===== config.mk =====
export PLATFORM = asap7
export DESIGN_NAME = i2c_seq_ctrl_flat
export DESIGN_NICKNAME = d
export VERILOG_FILES = /design/src/rtl/i2c_seq_ctrl_pkg.sv /design/src/rtl/i2c_seq_ctrl_if.sv /design/src/rtl/i2c_seq_ctrl_wdog.sv /design/src/rtl/i2c_seq_ctrl.sv /design/src/flat_wrapper.sv
export SDC_FILE = /design/constraint.sdc
export NUM_CORES = 1
export LEC_CHECK = 0
export BUFFER_PORTS_ARGS = -buffer_cell BUFx2_ASAP7_75t_R
export CORE_ASPECT_RATIO = 1.75
export CORE_MARGIN = 1
export CORE_UTILIZATION = 40
export CORNER = BC
export DETAILED_ROUTE_END_ITERATION = 7
export GPL_TIMING_DRIVEN = 0
export PLACE_DENSITY_LB_ADDON = 0.3
export SYNTH_ARGS = -nofsm -noshare
export SYNTH_HDL_FRONTEND = slang
export SYNTH_SLANG_ARGS = --single-unit
export TNS_END_PERCENT = 5

===== constraint.sdc =====
# times in ps, capacitances in fF
create_clock -name clk -period 200 [get_ports clk]
set_input_delay 20 -clock clk [delete_from_list [all_inputs] [get_ports clk]]
set_output_delay 20 -clock clk [all_outputs]
set_load 1 [all_outputs]

===== src/rtl/i2c_seq_ctrl_pkg.sv =====
// Shared types and constants for the I2C transaction sequencer.
package i2c_seq_ctrl_pkg;

  localparam int ADDR_W = 7;
  localparam int BYTE_W = 8;
  localparam int LEN_W  = 4;
  localparam int CMD_W  = 3;

  // Bit-engine command encodings; 0 is the idle/reset value of eng_cmd.
  typedef enum logic [CMD_W-1:0] {
    CMD_NONE      = 3'd0,
    CMD_START     = 3'd1,
    CMD_WRITE     = 3'd2,
    CMD_READ_ACK  = 3'd3,
    CMD_READ_NACK = 3'd4,
    CMD_STOP      = 3'd5
  } eng_cmd_e;

  // Sequencer states; each non-IDLE state owns exactly one engine command.
  typedef enum logic [2:0] {
    ST_IDLE  = 3'd0,
    ST_START = 3'd1,
    ST_ADDR  = 3'd2,
    ST_WDATA = 3'd3,
    ST_RDATA = 3'd4,
    ST_STOP  = 3'd5
  } state_e;

  // First byte on the wire after START: 7-bit address then R/W bit.
  function automatic logic [BYTE_W-1:0] addr_byte(input logic [ADDR_W-1:0] addr,
                                                  input logic rw);
    return {addr, rw};
  endfunction

endpackage


===== src/rtl/i2c_seq_ctrl_if.sv =====
// Command/response bus between the sequencer (master) and the I2C bit engine (slave).
//
// Handshake: the master raises eng_cmd_valid for one cycle only while eng_ready
// is high and then holds eng_cmd/eng_wdata stable; the engine answers with a
// one-cycle eng_done, and eng_nack/eng_rdata are meaningful only in that cycle.
interface i2c_seq_ctrl_if;
  import i2c_seq_ctrl_pkg::*;

  logic [CMD_W-1:0]  eng_cmd;
  logic              eng_cmd_valid;
  logic [BYTE_W-1:0] eng_wdata;
  logic              eng_ready;
  logic              eng_done;
  logic              eng_nack;
  logic [BYTE_W-1:0] eng_rdata;

  modport master (
    output eng_cmd, eng_cmd_valid, eng_wdata,
    input  eng_ready, eng_done, eng_nack, eng_rdata
  );

  modport slave (
    input  eng_cmd, eng_cmd_valid, eng_wdata,
    output eng_ready, eng_done, eng_nack, eng_rdata
  );

endinterface


===== src/rtl/i2c_seq_ctrl_wdog.sv =====
// Per-command timeout counter: cleared when a command is issued, counts while
// the sequencer waits for eng_done, and saturates at TIMEOUT_CYC.
module i2c_seq_wdog #(
  parameter int TIMEOUT_CYC = 1023
) (
  input  logic clk,
  input  logic rst,
  input  logic clr,
  input  logic en,
  output logic expired
);

  localparam int CW = $clog2(TIMEOUT_CYC + 1);

  logic [CW-1:0] cnt;

  assign expired = (cnt == CW'(TIMEOUT_CYC));

  // Count wait cycles; holding at the limit keeps expired stable until cleared.
  always_ff @(posedge clk) begin
    if (rst || clr) begin
      cnt <= '0;
    end else if (en && !expired) begin
      cnt <= cnt + CW'(1);
    end
  end

endmodule


===== src/rtl/i2c_seq_ctrl.sv =====
// I2C transaction sequencer: turns one request (rw, addr, len) into the
// START / address / data / STOP command sequence for a bit-level engine.
//
// Handshakes: req is accepted on req_valid && req_ready; a write byte is
// consumed on wr_valid && wr_ready; rd_valid/done/nack_err/tmo_err are
// one-cycle pulses with no back-pressure.
module i2c_seq_ctrl
  import i2c_seq_ctrl_pkg::*;
#(
  parameter int TIMEOUT_CYC = 1023
) (
  input  logic              clk,
  input  logic              rst,
  input  logic              req_valid,
  output logic              req_ready,
  input  logic              req_rw,
  input  logic [ADDR_W-1:0] req_addr,
  input  logic [LEN_W-1:0]  req_len,
  input  logic [BYTE_W-1:0] wr_data,
  input  logic              wr_valid,
  output logic              wr_ready,
  output logic [BYTE_W-1:0] rd_data,
  output logic              rd_valid,
  output logic              busy,
  output logic              done,
  output logic              nack_err,
  output logic              tmo_err,
  output state_e            state_dbg,
  i2c_seq_ctrl_if.master    eng
);

  state_e            state;
  logic              rw_q;
  logic [ADDR_W-1:0] addr_q;
  logic [LEN_W-1:0]  cnt;
  logic              outstanding;  // command issued, eng_done not yet seen
  logic              nack_pend;    // NACK seen; reported with done after STOP
  logic              wait_done;
  logic              can_issue;
  logic              expired;

  // The issue cycle itself is excluded so a done can only answer a visible command.
  assign wait_done = outstanding && !eng.eng_cmd_valid;
  assign can_issue = !outstanding && eng.eng_ready;
  assign req_ready = !rst && (state == ST_IDLE) && !done && !nack_err && !tmo_err;
  assign wr_ready  = !rst && (state == ST_WDATA) && can_issue;
  assign state_dbg = state;

  i2c_seq_wdog #(.TIMEOUT_CYC(TIMEOUT_CYC)) u_wdog (
    .clk     (clk),
    .rst     (rst),
    .clr     (eng.eng_cmd_valid),
    .en      (wait_done),
    .expired (expired)
  );

  // Sequencer FSM: issue one command per state, then wait for its completion.
  always_ff @(posedge clk) begin
    if (rst) begin
      state             <= ST_IDLE;
      rw_q              <= 1'b0;
      addr_q            <= '0;
      cnt               <= '0;
      outstanding       <= 1'b0;
      nack_pend         <= 1'b0;
      busy              <= 1'b0;
      done              <= 1'b0;
      nack_err          <= 1'b0;
      tmo_err           <= 1'b0;
      rd_valid          <= 1'b0;
      rd_data           <= '0;
      eng.eng_cmd       <= CMD_NONE;
      eng.eng_cmd_valid <= 1'b0;
      eng.eng_wdata     <= '0;
    end else begin
      done              <= 1'b0;
      nack_err          <= 1'b0;
      tmo_err           <= 1'b0;
      rd_valid          <= 1'b0;
      eng.eng_cmd_valid <= 1'b0;

      if (wait_done && eng.eng_done) begin
        outstanding <= 1'b0;
        case (state)
          ST_START: state <= ST_ADDR;
          ST_ADDR: begin
            if (eng.eng_nack) begin
              nack_pend <= 1'b1;
              state     <= ST_STOP;
            end else if (cnt == '0) begin
              state <= ST_STOP;
            end else begin
              state <= rw_q ? ST_RDATA : ST_WDATA;
            end
          end
          ST_WDATA: begin
            if (cnt != '0) cnt <= cnt - 4'd1;
            if (eng.eng_nack) begin
              nack_pend <= 1'b1;
              state     <= ST_STOP;
            end else if (cnt == 4'd1) begin
              state <= ST_STOP;
            end
          end
          ST_RDATA: begin
            rd_data  <= eng.eng_rdata;
            rd_valid <= 1'b1;
            if (cnt != '0) cnt <= cnt - 4'd1;
            if (cnt == 4'd1) state <= ST_STOP;
          end
          ST_STOP: begin
            state     <= ST_IDLE;
            busy      <= 1'b0;
            done      <= 1'b1;
            nack_err  <= nack_pend;
            nack_pend <= 1'b0;
          end
          default: state <= ST_IDLE;
        endcase
      end else if (wait_done && expired) begin
        // Engine is stuck: abandon the transfer without trying to send STOP.
        state       <= ST_IDLE;
        outstanding <= 1'b0;
        nack_pend   <= 1'b0;
        busy        <= 1'b0;
        tmo_err     <= 1'b1;
      end else if (!outstanding) begin
        case (state)
          ST_IDLE: begin
            if (req_valid && req_ready) begin
              rw_q      <= req_rw;
              addr_q    <= req_addr;
              cnt       <= req_len;
              nack_pend <= 1'b0;
              busy      <= 1'b1;
              state     <= ST_START;
            end
          end
          ST_START: begin
            if (can_issue) begin
              eng.eng_cmd       <= CMD_START;
              eng.eng_cmd_valid <= 1'b1;
              outstanding       <= 1'b1;
            end
          end
          ST_ADDR: begin
            if (can_issue) begin
              eng.eng_cmd       <= CMD_WRITE;
              eng.eng_wdata     <= addr_byte(addr_q, rw_q);
              eng.eng_cmd_valid <= 1'b1;
              outstanding       <= 1'b1;
            end
          end
          ST_WDATA: begin
            if (wr_valid && wr_ready) begin
              eng.eng_cmd       <= CMD_WRITE;
              eng.eng_wdata     <= wr_data;
              eng.eng_cmd_valid <= 1'b1;
              outstanding       <= 1'b1;
            end
          end
          ST_RDATA: begin
            if (can_issue) begin
              eng.eng_cmd       <= (cnt == 4'd1) ? CMD_READ_NACK : CMD_READ_ACK;
              eng.eng_cmd_valid <= 1'b1;
              outstanding       <= 1'b1;
            end
          end
          ST_STOP: begin
            if (can_issue) begin
              eng.eng_cmd       <= CMD_STOP;
              eng.eng_cmd_valid <= 1'b1;
              outstanding       <= 1'b1;
            end
          end
          default: state <= ST_IDLE;
        endcase
      end
    end
  end

endmodule


===== src/flat_wrapper.sv =====
// flat-port wrapper written by rule: the top's interface ports become plain ports
module i2c_seq_ctrl_flat import i2c_seq_ctrl_pkg::*;
#(
  parameter int TIMEOUT_CYC = 1023
)
  (clk, rst, req_valid, req_ready, req_rw, req_addr, req_len, wr_data, wr_valid, wr_ready, rd_data, rd_valid, busy, done, nack_err, tmo_err, state_dbg, eng_eng_cmd, eng_eng_cmd_valid, eng_eng_wdata, eng_eng_ready, eng_eng_done, eng_eng_nack, eng_eng_rdata);
  i2c_seq_ctrl_if eng_i ();
  input  logic clk;
  input  logic rst;
  input  logic req_valid;
  output logic req_ready;
  input  logic req_rw;
  input  logic [ADDR_W-1:0] req_addr;
  input  logic [LEN_W-1:0] req_len;
  input  logic [BYTE_W-1:0] wr_data;
  input  logic wr_valid;
  output logic wr_ready;
  output logic [BYTE_W-1:0] rd_data;
  output logic rd_valid;
  output logic busy;
  output logic done;
  output logic nack_err;
  output logic tmo_err;
  output state_e state_dbg;
  output wire logic [$bits(eng_i.eng_cmd)-1:0] eng_eng_cmd;
  output wire logic [$bits(eng_i.eng_cmd_valid)-1:0] eng_eng_cmd_valid;
  output wire logic [$bits(eng_i.eng_wdata)-1:0] eng_eng_wdata;
  input wire logic [$bits(eng_i.eng_ready)-1:0] eng_eng_ready;
  input wire logic [$bits(eng_i.eng_done)-1:0] eng_eng_done;
  input wire logic [$bits(eng_i.eng_nack)-1:0] eng_eng_nack;
  input wire logic [$bits(eng_i.eng_rdata)-1:0] eng_eng_rdata;
  assign eng_eng_cmd = eng_i.eng_cmd;
  assign eng_eng_cmd_valid = eng_i.eng_cmd_valid;
  assign eng_eng_wdata = eng_i.eng_wdata;
  assign eng_i.eng_ready = eng_eng_ready;
  assign eng_i.eng_done = eng_eng_done;
  assign eng_i.eng_nack = eng_eng_nack;
  assign eng_i.eng_rdata = eng_eng_rdata;
  i2c_seq_ctrl #(.TIMEOUT_CYC(TIMEOUT_CYC)) u_core (.clk(clk), .rst(rst), .req_valid(req_valid), .req_ready(req_ready), .req_rw(req_rw), .req_addr(req_addr), .req_len(req_len), .wr_data(wr_data), .wr_valid(wr_valid), .wr_ready(wr_ready), .rd_data(rd_data), .rd_valid(rd_valid), .busy(busy), .done(done), .nack_err(nack_err), .tmo_err(tmo_err), .state_dbg(state_dbg), .eng(eng_i));
endmodule

==> impl_results.md, run 1 <==
- Wire per inst: 1.70 um
- Crit path kind: flop to flop
- Synth Flop Type: DFFHQNx1
- IO Port Bufs: 64
- Leakage: 30.6 nW
- Worst-margin pin slew: 59.1 ps
- Die Y: 15.0 um
- CP top delay family: simple AND/OR/NAND/NOR gates
- Slew Limit Fails: 0
- Filler cell count: 513
- First-pass GRT wire length: 1320 um
- Mean area per synthesized cell: 0.126 sq um
- Design Power: 767 uW
- Chip width: 9.42 um
- Core Box Area: 93.2 sq um
- Area Overhead vs Synth: 25.1%
- Routed wire length: 834 um
- Synth Cell Area: 38.6 sq um
- Synth top area share: 39.3%
- Vias in the first global route: 2904
- Crit-path max FO: 6
- Hold Crit Class: primary input to flop
- Yosys reg bits: 52
- Critical-path cell list: OR4x1 > NOR3x1 > OR5x1 > XOR2x2 > AND2x2
- Pre-CTS setup slack: -2.50 ps
- Area of the multi-input gates: 20.2 sq um
- CP Data Arrival Time: 234 ps
- Largest net degree at the start of global routing: 16
- Cts bufs inserted: 5
- # setup viols final: 0
- Slew headroom: 81.5%
- GRT Total Usage: 7.30%
- Gpl congestion: 0.538
- RSZ-0062 raised after global routing: no
- Synth cell count leaders: DFFHQNx1 (52), INVx1 (43), OA211x2 (28)
- Crit end category: flop
- WP data required: 239 ps
- Count leader, synth: DFFHQNx1
- Net count, final: 431
- Cell Area, Placed: 46.0 sq um
- CTS tree: done
- Hold Violations, Final: 0
- Maxcap violations: 0
- Status: finished clean
- HPWL Detailed: 646 um
- Final instance area: 48.2 sq um
- Util after Layout: 51.8%
- Worst setup SP type: flop
- Pwr dens: 15900 mW/mm^2
- Mapped Cells: 305
- Sequential area share after synthesis: 39.3%
- Antenna viol nets, final: 0
- Fin cells: 490
- Worst Hold Launch: req_len[3]
- Die area: 141 sq um
- Clock Tree Root: BUFx4
- Async S/R FF share, synth: 0%
- Vias per cell: 6.18
- Clk pin slew, worst setup/hold paths: 22 ps
- Diodes inserted: 0
- Placed Instances: 463
- Via count: 3028
- Maximum clock frequency: 5120 MHz
- Final clock skew: 2.23 ps
- Longest Clk Path Bufs: 2
- Syn nets: 340
- Cell row count: 47
- CTS Sinks: 52
- 1st-iter DRT viols: 43
- Clock latency on the worst-skew pair: 44 ps
- Drt drc: 0
- Share of cells above drive strength 1: 42.7%
- Max incr delay on CP: 56 ps
- RR Startpoint: u_core.u_wdog.cnt[7]
- Unique cell type count in the Yosys netlist: 34
- Register Area: 15.2 sq um
- Largest cells by area after synthesis: DFFHQNx1 (39%), OA211x2 (8.5%), NAND2x1 (5.4%), AO21x1 (5.0%), INVx1 (4.9%)
- CP bufs+invs: 0
- CP startpoint: u_core.u_wdog.cnt[7]
- Setup ws final: 4.51 ps
- Yosys warnings: 1
- CP max-delay cell: DFFHQNx1
- I/O pins: 65
- Min Tclk post-route: 195 ps
- Synth area leader: DFFHQNx1
- Period utilization: 97.7%
- Number of H-tree levels: 2
- Global route total overflow: 0
- Initial Util: 41.4%
- Maximum VDD drop: 4740 uV
- First-pass DRT Iterations: 4
per-layer routing:
layer	GRT usage, %	routed length [um]	vias to the layer above
M7	0	0	-
M1	-	-	1237
M3	16.1	444	160
M2	13.3	276	1582
M4	2.02	57	49
M5	3.74	54	0
M6	0	0	0
where the power goes:
group	internal, mW	total [mW]	switching (mW)	leakage, nW
logic	0.0787	0.150	0.0714	21.6
registers	0.410	0.421	0.0108	8.54
clock network	0.0662	0.197	0.130	0.478
total	0.555	0.767	0.212	30.6
cells by family (layout without fill, tap and decap cells):
family,Yosys count,after routing,share of synthesized area [%]
compound gates,82,82,24.0
xor+xnor,6,6,2.50
buf+inv,61,152,8.51
flops,52,52,39.3
simple gates,104,104,25.6
per-stage QoR:
stage | hold slack (ps) | TNS, ps
floorplan | 27.9 | 0
global placement | 41.1 | -0.542
detailed placement | 40.0 | -3.45
CTS | 1.63 | -0.486
global route | 3.11 | 0
finish | 2.32 | 0
repair_timing:
item                                   in CTS  in global routing
setup endpoints to repair                   4                 14
setup buffers                               2                  2
gates cloned                                0                  0
endpoints found under the hold margin      17                  0
gates resized for setup                     1                  2
hold buffers                               17                  0
pin swaps                                   2                  1
worst paths after layout:
kind / depth (start not counted) / end / slack, ps
max: 5 / u_core.u_wdog.cnt[6] / 5
min: 4 / u_core.cnt[3] / 2
max reg2reg: 5 / u_core.u_wdog.cnt[6] / 5
min reg2reg: 1 / u_core.u_wdog.cnt[3] / 41
flip-flops by register name, indices dropped and copies added, names as in the netlist, 3 cells and up:
name / cells
u_core.u_wdog.cnt: 10
u_core.eng.eng_wdata: 8
u_core.rd_data: 8
u_core.addr_q: 7
u_core.cnt: 4
u_core.eng.eng_cmd: 3
u_core.state_dbg: 3
cell usage in the layout (no fill, tap or decap), types with 3 or more instances in the layout:
cell type / instances
INVx3: 3
OR3x1: 15
OR4x1: 8
AND4x1: 7
OA21x2: 9
DFFHQNx1: 52
AOI21x1: 4
BUFx4: 5
OA211x2: 28
XNOR2x2: 3
AO21x1: 22
NAND2x1: 24
AOI211x1: 4
OAI21x1: 6
NOR2x1: 14
BUFx3: 10
AO32x1: 4
BUFx2: 90
AND3x1: 14
INVx1: 43
XOR2x2: 3
AND2x2: 11
worst reg2reg max path: cells and delay by family, from the launching register on:
| kind | cells | stage delay, ps |
|---|---|---|
| simple gates | 4 | 107 |
| flops | 1 | 56 |
| xor+xnor | 1 | 28 |
layout make-up:
cell class	instances	share of cell area [%]
well taps	94	5.68
clock buffers	5	1.06
plain buffers	16	2.69
clock inverters	2	0.302
repair buffers	85	13.0
inverters	44	4.05
flip-flops and latches	52	31.4
multi-input cells	192	41.8
No activity file was read; power rests on OpenSTA's default activity.
==> run 2, diff against run 1 <==
- PLACE_DENSITY_LB_ADDON: 0.3 -> default
==> run 2 against run 1 <==
  * Cell area up 2.2%
  * Sequential share of layout area is 0.69 points lower
  * Largest power group unchanged
  * Non-clock buffer count rose by 3
  * Largest cell class unchanged
  * Highest routed layer unchanged
==> impl_results.md, run 2 (synthesis results as in run 1) <==
- First-pass DRT Iterations: 3 (-1)
- Via count: 3035 (+0.23%)
- Global route total overflow: 0 (unchanged)
- Pwr dens: 17600 mW/mm^2 (+11%)
- Min Hold Slack: 2.99 ps (+0.671 ps)
- Routed wire length: 868 um (+4.1%)
- Pre-CTS setup slack: -4.45 ps (-1.95 ps)
- Setup ws final: 4.35 ps (-0.167 ps)
- Cell row count: 47 (unchanged)
- Commonest non-fill, non-tap cell in the layout: BUFx2
- Initial Util: 41.4% (unchanged)
- Crit path kind: flop to flop
- Slew headroom: 80.7% (-0.85 points)
- 1st-iter DRT viols: 46 (+7.0%)
- Antenna viol nets, final: 0 (unchanged)
- WP data required: 232 ps (-7 ps)
- Longest Clk Path Bufs: 2 (unchanged)
- Min Tclk post-route: 196 ps (+0.167 ps)
- Chip width: 9.42 um (unchanged)
- HPWL Detailed: 680 um (+5.2%)
- Area Overhead vs Synth: 27.9%
- CP top delay family: simple AND/OR/NAND/NOR gates
- Maximum clock frequency: 5110 MHz (about the same)
- Number of H-tree levels: 2 (unchanged)
- Slew Limit Fails: 0 (unchanged)
- Leakage: 31.8 nW (+4.0%)
- Fin cells: 494 (+0.82%)
- Clock latency on the worst-skew pair: 44 ps (about the same)
- Worst-margin pin slew: 61.9 ps (+2.71 ps)
- Biggest register: u_core.u_wdog.cnt
- Die area: 141 sq um (unchanged)
- Wire per inst: 1.76 um (+3.2%)
- Diodes inserted: 0 (unchanged)
- Largest net degree at the start of global routing: 17 (+1)
- Clock Tree Root: BUFx4
- # setup viols final: 0 (unchanged)
- Util after Layout: 52.9% (+1.2 points)
- CTS Sinks: 52 (unchanged)
- Net count, final: 434 (+0.70%)
- IO Port Bufs: 64 (unchanged)
- Hold Violations, Final: 0 (unchanged)
- GRT Total Usage: 7.55% (+0.25 points)
- CP max-delay cell: DFFHQNx1
- Crit end category: flop
- Worst setup SP type: flop
- CTS tree: done
- Critical-path cell list: BUFx6f > AND4x1 > AND5x2 > NAND2x2 > BUFx4f > AOI221x1
- Share of cells above drive strength 1: 43.8% (+1.1 points)
- Crit-path max FO: 10 (+4)
- First-pass GRT wire length: 1360 um (+2.8%)
- Gpl congestion: 0.519 (-3.5%)
- Core Box Area: 93.2 sq um (unchanged)
- Clk pin slew, worst setup/hold paths: 22 ps (about the same)
- Vias in the first global route: 2966 (+2.1%)
- Period utilization: 97.8% (about the same)
- RSZ-0062 raised after global routing: yes
- CP Data Arrival Time: 228 ps (-7 ps)
- Max incr delay on CP: 41 ps (-15 ps)
- Top flop regs: u_core.u_wdog.cnt: 10 flops, u_core.eng.eng_wdata: 8 flops, u_core.rd_data: 8 flops
- Cts bufs inserted: 5 (unchanged)
- Max reg flops: 10 (unchanged)
- Vias per cell: 6.14 (-0.58%)
- Filler cell count: 528 (+2.9%)
- Hold Crit Class: primary input to flop
- Status: finished clean
- Maximum VDD drop: 5100 uV (+7.6%)
- Placed Instances: 463 (unchanged)
- Most frequent cells in the layout: BUFx2 (90), DFFHQNx1 (52), INVx1 (42)
- Die Y: 15.0 um (unchanged)
- Maxcap violations: 0 (unchanged)
- Drt drc: 0 (unchanged)
- CP bufs+invs: 2 (+2)
- Final clock skew: 3.04 ps (+0.816 ps)
- I/O pins: 65 (unchanged)
## run 2: cell count changes in the layout (fill, tap and decap cells not counted), sizes merged
| cell | change |
|---|---|
| BUF | +5 |
| INV | -1 |
## run 2: path summary, 6_finish.rpt
check                                       endpoint                  from  slack, ps  depth (start not counted)
worst min-delay path                   u_core.cnt[3]            req_len[3]          3                          4
worst max register to register         u_core.cnt[3]   u_core.state_dbg[0]          4                          6
worst max-delay path                   u_core.cnt[3]   u_core.state_dbg[0]          4                          6
worst min register to register  u_core.u_wdog.cnt[3]  u_core.u_wdog.cnt[3]         42                          1
## run 2: per-stage QoR
stage	TNS, ps	power, mW	instance area [sq um]
2_1_floorplan	0	0.544	38.6
3_3_place_gp	-32.2	0.579	46.0
3_5_place_dp	-33.7	0.579	46.0
4_1_cts	-0.507	0.872	48.6
5_1_grt	-0.492	0.892	49.3
6_report	0	0.870	49.3
## run 2: report_power, final
part           switching [mW]  internal, mW
sequential             0.0110         0.410
combinational          0.0727        0.0799
clock                   0.133         0.163
## run 2: repair_timing
item	4_1_cts	5_1_grt
resized for setup	3	7
pin swaps	3	2
setup buffers	1	6
endpoints found under the hold margin	17	0
hold buffers	17	0
setup endpoints to repair	7	17
## run 2: worst register-to-register path, stage by stage, from the launching register on
cell	delay [ps]
DFFHQNx1	41
BUFx6f	18
AND4x1	27
AND5x2	36
NAND2x2	20
BUFx4f	27
AOI221x1	15
## run 2: layout make-up
cell class              count  area [sq um]  share of cell area (%)
plain buffers              16          1.41                    2.87
flip-flops and latches     52          15.2                    30.7
clock buffers               7          1.18                    2.39
clock inverters             1        0.0729                   0.148
repair buffers             88          6.52                    13.2
multi-input cells         192          20.3                    41.1
well taps                  94          2.74                    5.56
inverters                  44          1.97                    3.99
## run 2: per-layer routing
layer / wire [um] / part of all wire (%) / GRT usage, % / vias to the layer above
M1: - / - / - / 1244
M2: 292 / 34 / 13.7 / 1607
M3: 468 / 54 / 17.1 / 147
M4: 67 / 7.7 / 2.37 / 37
M5: 39 / 4.5 / 2.98 / 0
M6: 0 / 0 / 0 / 0
M7: 0 / 0 / 0 / -
==> run 3, diff against run 2 <==
- MAX_ROUTING_LAYER: default -> M5
==> run 3 against run 2 <==
  * Largest power group unchanged
  * Die area unchanged
  * Combinational power about the same
  * Clock skew about the same
  * Critical path depth decreased by 1
  * Via count unchanged
  * Sequential cell count unchanged
  * Wire length increased by 0.69%
  * Critical endpoint is now u_core.tmo_err
  * Non-clock buffer count unchanged
  * Total power increased by 0.15%
  * Utilization about the same
==> impl_results.md, run 3 (synthesis results as in run 1) <==
- Status: finished clean
- # setup viols final: 0 (unchanged)
- CP max-delay cell: DFFHQNx1
- Maximum clock frequency: 5110 MHz (about the same)
- Most frequent cells in the layout: BUFx2 (89), DFFHQNx1 (52), INVx1 (42)
- Slew Limit Fails: 0 (unchanged)
- Hold Crit Class: primary input to flop
- HPWL Detailed: 680 um (unchanged)
- Vias per cell: 6.14 (unchanged)
- Number of H-tree levels: 2 (unchanged)
- Most common cell on crit path: OR4x1
- Cts bufs inserted: 5 (unchanged)
- Period utilization: 97.8% (about the same)
- Initial Util: 41.4% (unchanged)
- Commonest non-fill, non-tap cell in the layout: BUFx2
- Die area: 141 sq um (unchanged)
- Max reg flops: 10 (unchanged)
- Min Tclk post-route: 196 ps (-0.135 ps)
- Crit end category: flop
- Maximum VDD drop: 5110 uV (+0.14%)
- IO Port Bufs: 64 (unchanged)
- Routed wire length: 874 um (+0.69%)
- CTS tree: done
- Final clock skew: 3.00 ps (-0.0446 ps)
- Largest net degree at the start of global routing: 17 (unchanged)
- Setup_tns: 0 ps (unchanged)
- Hold Violations, Final: 0 (unchanged)
- Slew headroom: 80.5% (-0.19 points)
- I/O pins: 65 (unchanged)
- Crit-path max FO: 5 (-5)
- Area Overhead vs Synth: 27.9% (about the same)
- First-pass DRT Iterations: 2 (-1)
- Clk pin slew, worst setup/hold paths: 22 ps (about the same)
- Via count: 3035 (unchanged)
- Maxcap violations: 0 (unchanged)
- Drt drc: 0 (unchanged)
- WP data required: 237 ps (+5 ps)
- Global route total overflow: 0 (unchanged)
- Die Y: 15.0 um (unchanged)
- Clock latency on the worst-skew pair: 44 ps (about the same)
- Share of cells above drive strength 1: 43.8% (unchanged)
- 1st-iter DRT viols: 46 (unchanged)
- GRT Total Usage: 9.82% (+2.3 points)
- Gpl congestion: 0.558 (+7.5%)
- Cell row count: 47 (unchanged)
- Pwr dens: 17700 mW/mm^2 (+0.12%)
- Crit path kind: flop to flop
- Longest Clk Path Bufs: 2 (unchanged)
- Biggest register: u_core.u_wdog.cnt
- Wire per inst: 1.77 um (+0.69%)
- Leakage: 31.9 nW (+0.16%)
- First-pass GRT wire length: 1360 um (+0.52%)
- RSZ-0062 raised after global routing: yes
- Worst-margin pin slew: 62.5 ps (+0.607 ps)
- Top flop regs: u_core.u_wdog.cnt: 10 flops, u_core.eng.eng_wdata: 8 flops, u_core.rd_data: 8 flops
- Chip width: 9.42 um (unchanged)
- Worst setup SP type: flop
- Diodes inserted: 0 (unchanged)
- Core Box Area: 93.2 sq um (unchanged)
- CP bufs+invs: 1 (-1)
- Net count, final: 434 (unchanged)
- CP top delay family: simple AND/OR/NAND/NOR gates
- Antenna viol nets, final: 0 (unchanged)
- Max incr delay on CP: 45 ps (+4 ps)
- CTS Sinks: 52 (unchanged)
- Util after Layout: 52.9% (about the same)
- Clock Tree Root: BUFx4
- CP Data Arrival Time: 233 ps (+5 ps)
- Critical-path cell list: OR4x1 > OR3x2 > OR4x1 > OR4x1 > INVx1
- Vias in the first global route: 2943 (-0.78%)
-- run 3: cell types whose count changed in the layout (fill, tap and decap cells not counted) --
cell,change
BUFx2,-1
BUFx3,+1
-- run 3: metrics by stage --
stage	std cells	hold slack [ps]	setup WS, ps	power [mW]	cell area (sq um)
after floorplan	305	27.9	6.28	0.544	38.6
after global placement	463	41.4	-4.22	0.579	46.0
after detailed placement	463	42.2	-4.52	0.579	46.0
after CTS	488	1.69	-0.531	0.872	48.6
after global routing	494	1.77	-0.264	0.892	49.3
final	494	2.98	4.48	0.871	49.3
-- run 3: final timing paths --
kind | from | to | slack (ps) | depth (start not counted)
max | u_core.u_wdog.cnt[0] | u_core.tmo_err | 4 | 5
min | req_len[3] | u_core.cnt[3] | 3 | 4
max reg2reg | u_core.u_wdog.cnt[0] | u_core.tmo_err | 4 | 5
min reg2reg | u_core.u_wdog.cnt[3] | u_core.u_wdog.cnt[3] | 42 | 1
-- run 3: where the power goes --
part | leakage (nW) | switching [mW] | internal, mW
Combinational | 22.2 | 0.0728 | 0.0799
Sequential | 8.54 | 0.0109 | 0.410
Clock | 1.11 | 0.134 | 0.163
-- run 3: cell type report --
type | instances | area, sq um
multi-input cells | 192 | 20.3
fillers | 530 | 43.9
plain buffers | 16 | 1.43
inverters | 44 | 1.97
repair buffers | 88 | 6.52
clock buffers | 7 | 1.18
clock inverters | 1 | 0.0729
flip-flops and latches | 52 | 15.2
well taps | 94 | 2.74
-- run 3: worst reg2reg max path, delay by kind of cell, from the launching register on --
kind | cells | stage delay [ps]
buffers and inverters | 1 | 7
DFF | 1 | 45
and+or+nand+nor | 4 | 137
-- run 3: what timing repair did --
item | 4_1_cts | 5_1_grt
endpoints found under the setup margin | 7 | 17
hold buffers | 17 | 0
setup buffers | 1 | 6
hold endpoints to repair | 17 | 0
pin swaps | 3 | 2
gates resized for setup | 3 | 8
-- run 3: per-layer routing --
layer,up-vias,wire [um],share of wire [%],track usage (%)
M3,152,473,54,17.4
M5,0,34,3.9,2.66
M6,0,0,0,-
M4,38,59,6.8,1.96
M2,1601,306,35,14.1
M1,1244,-,-,-
M7,-,0,0,-
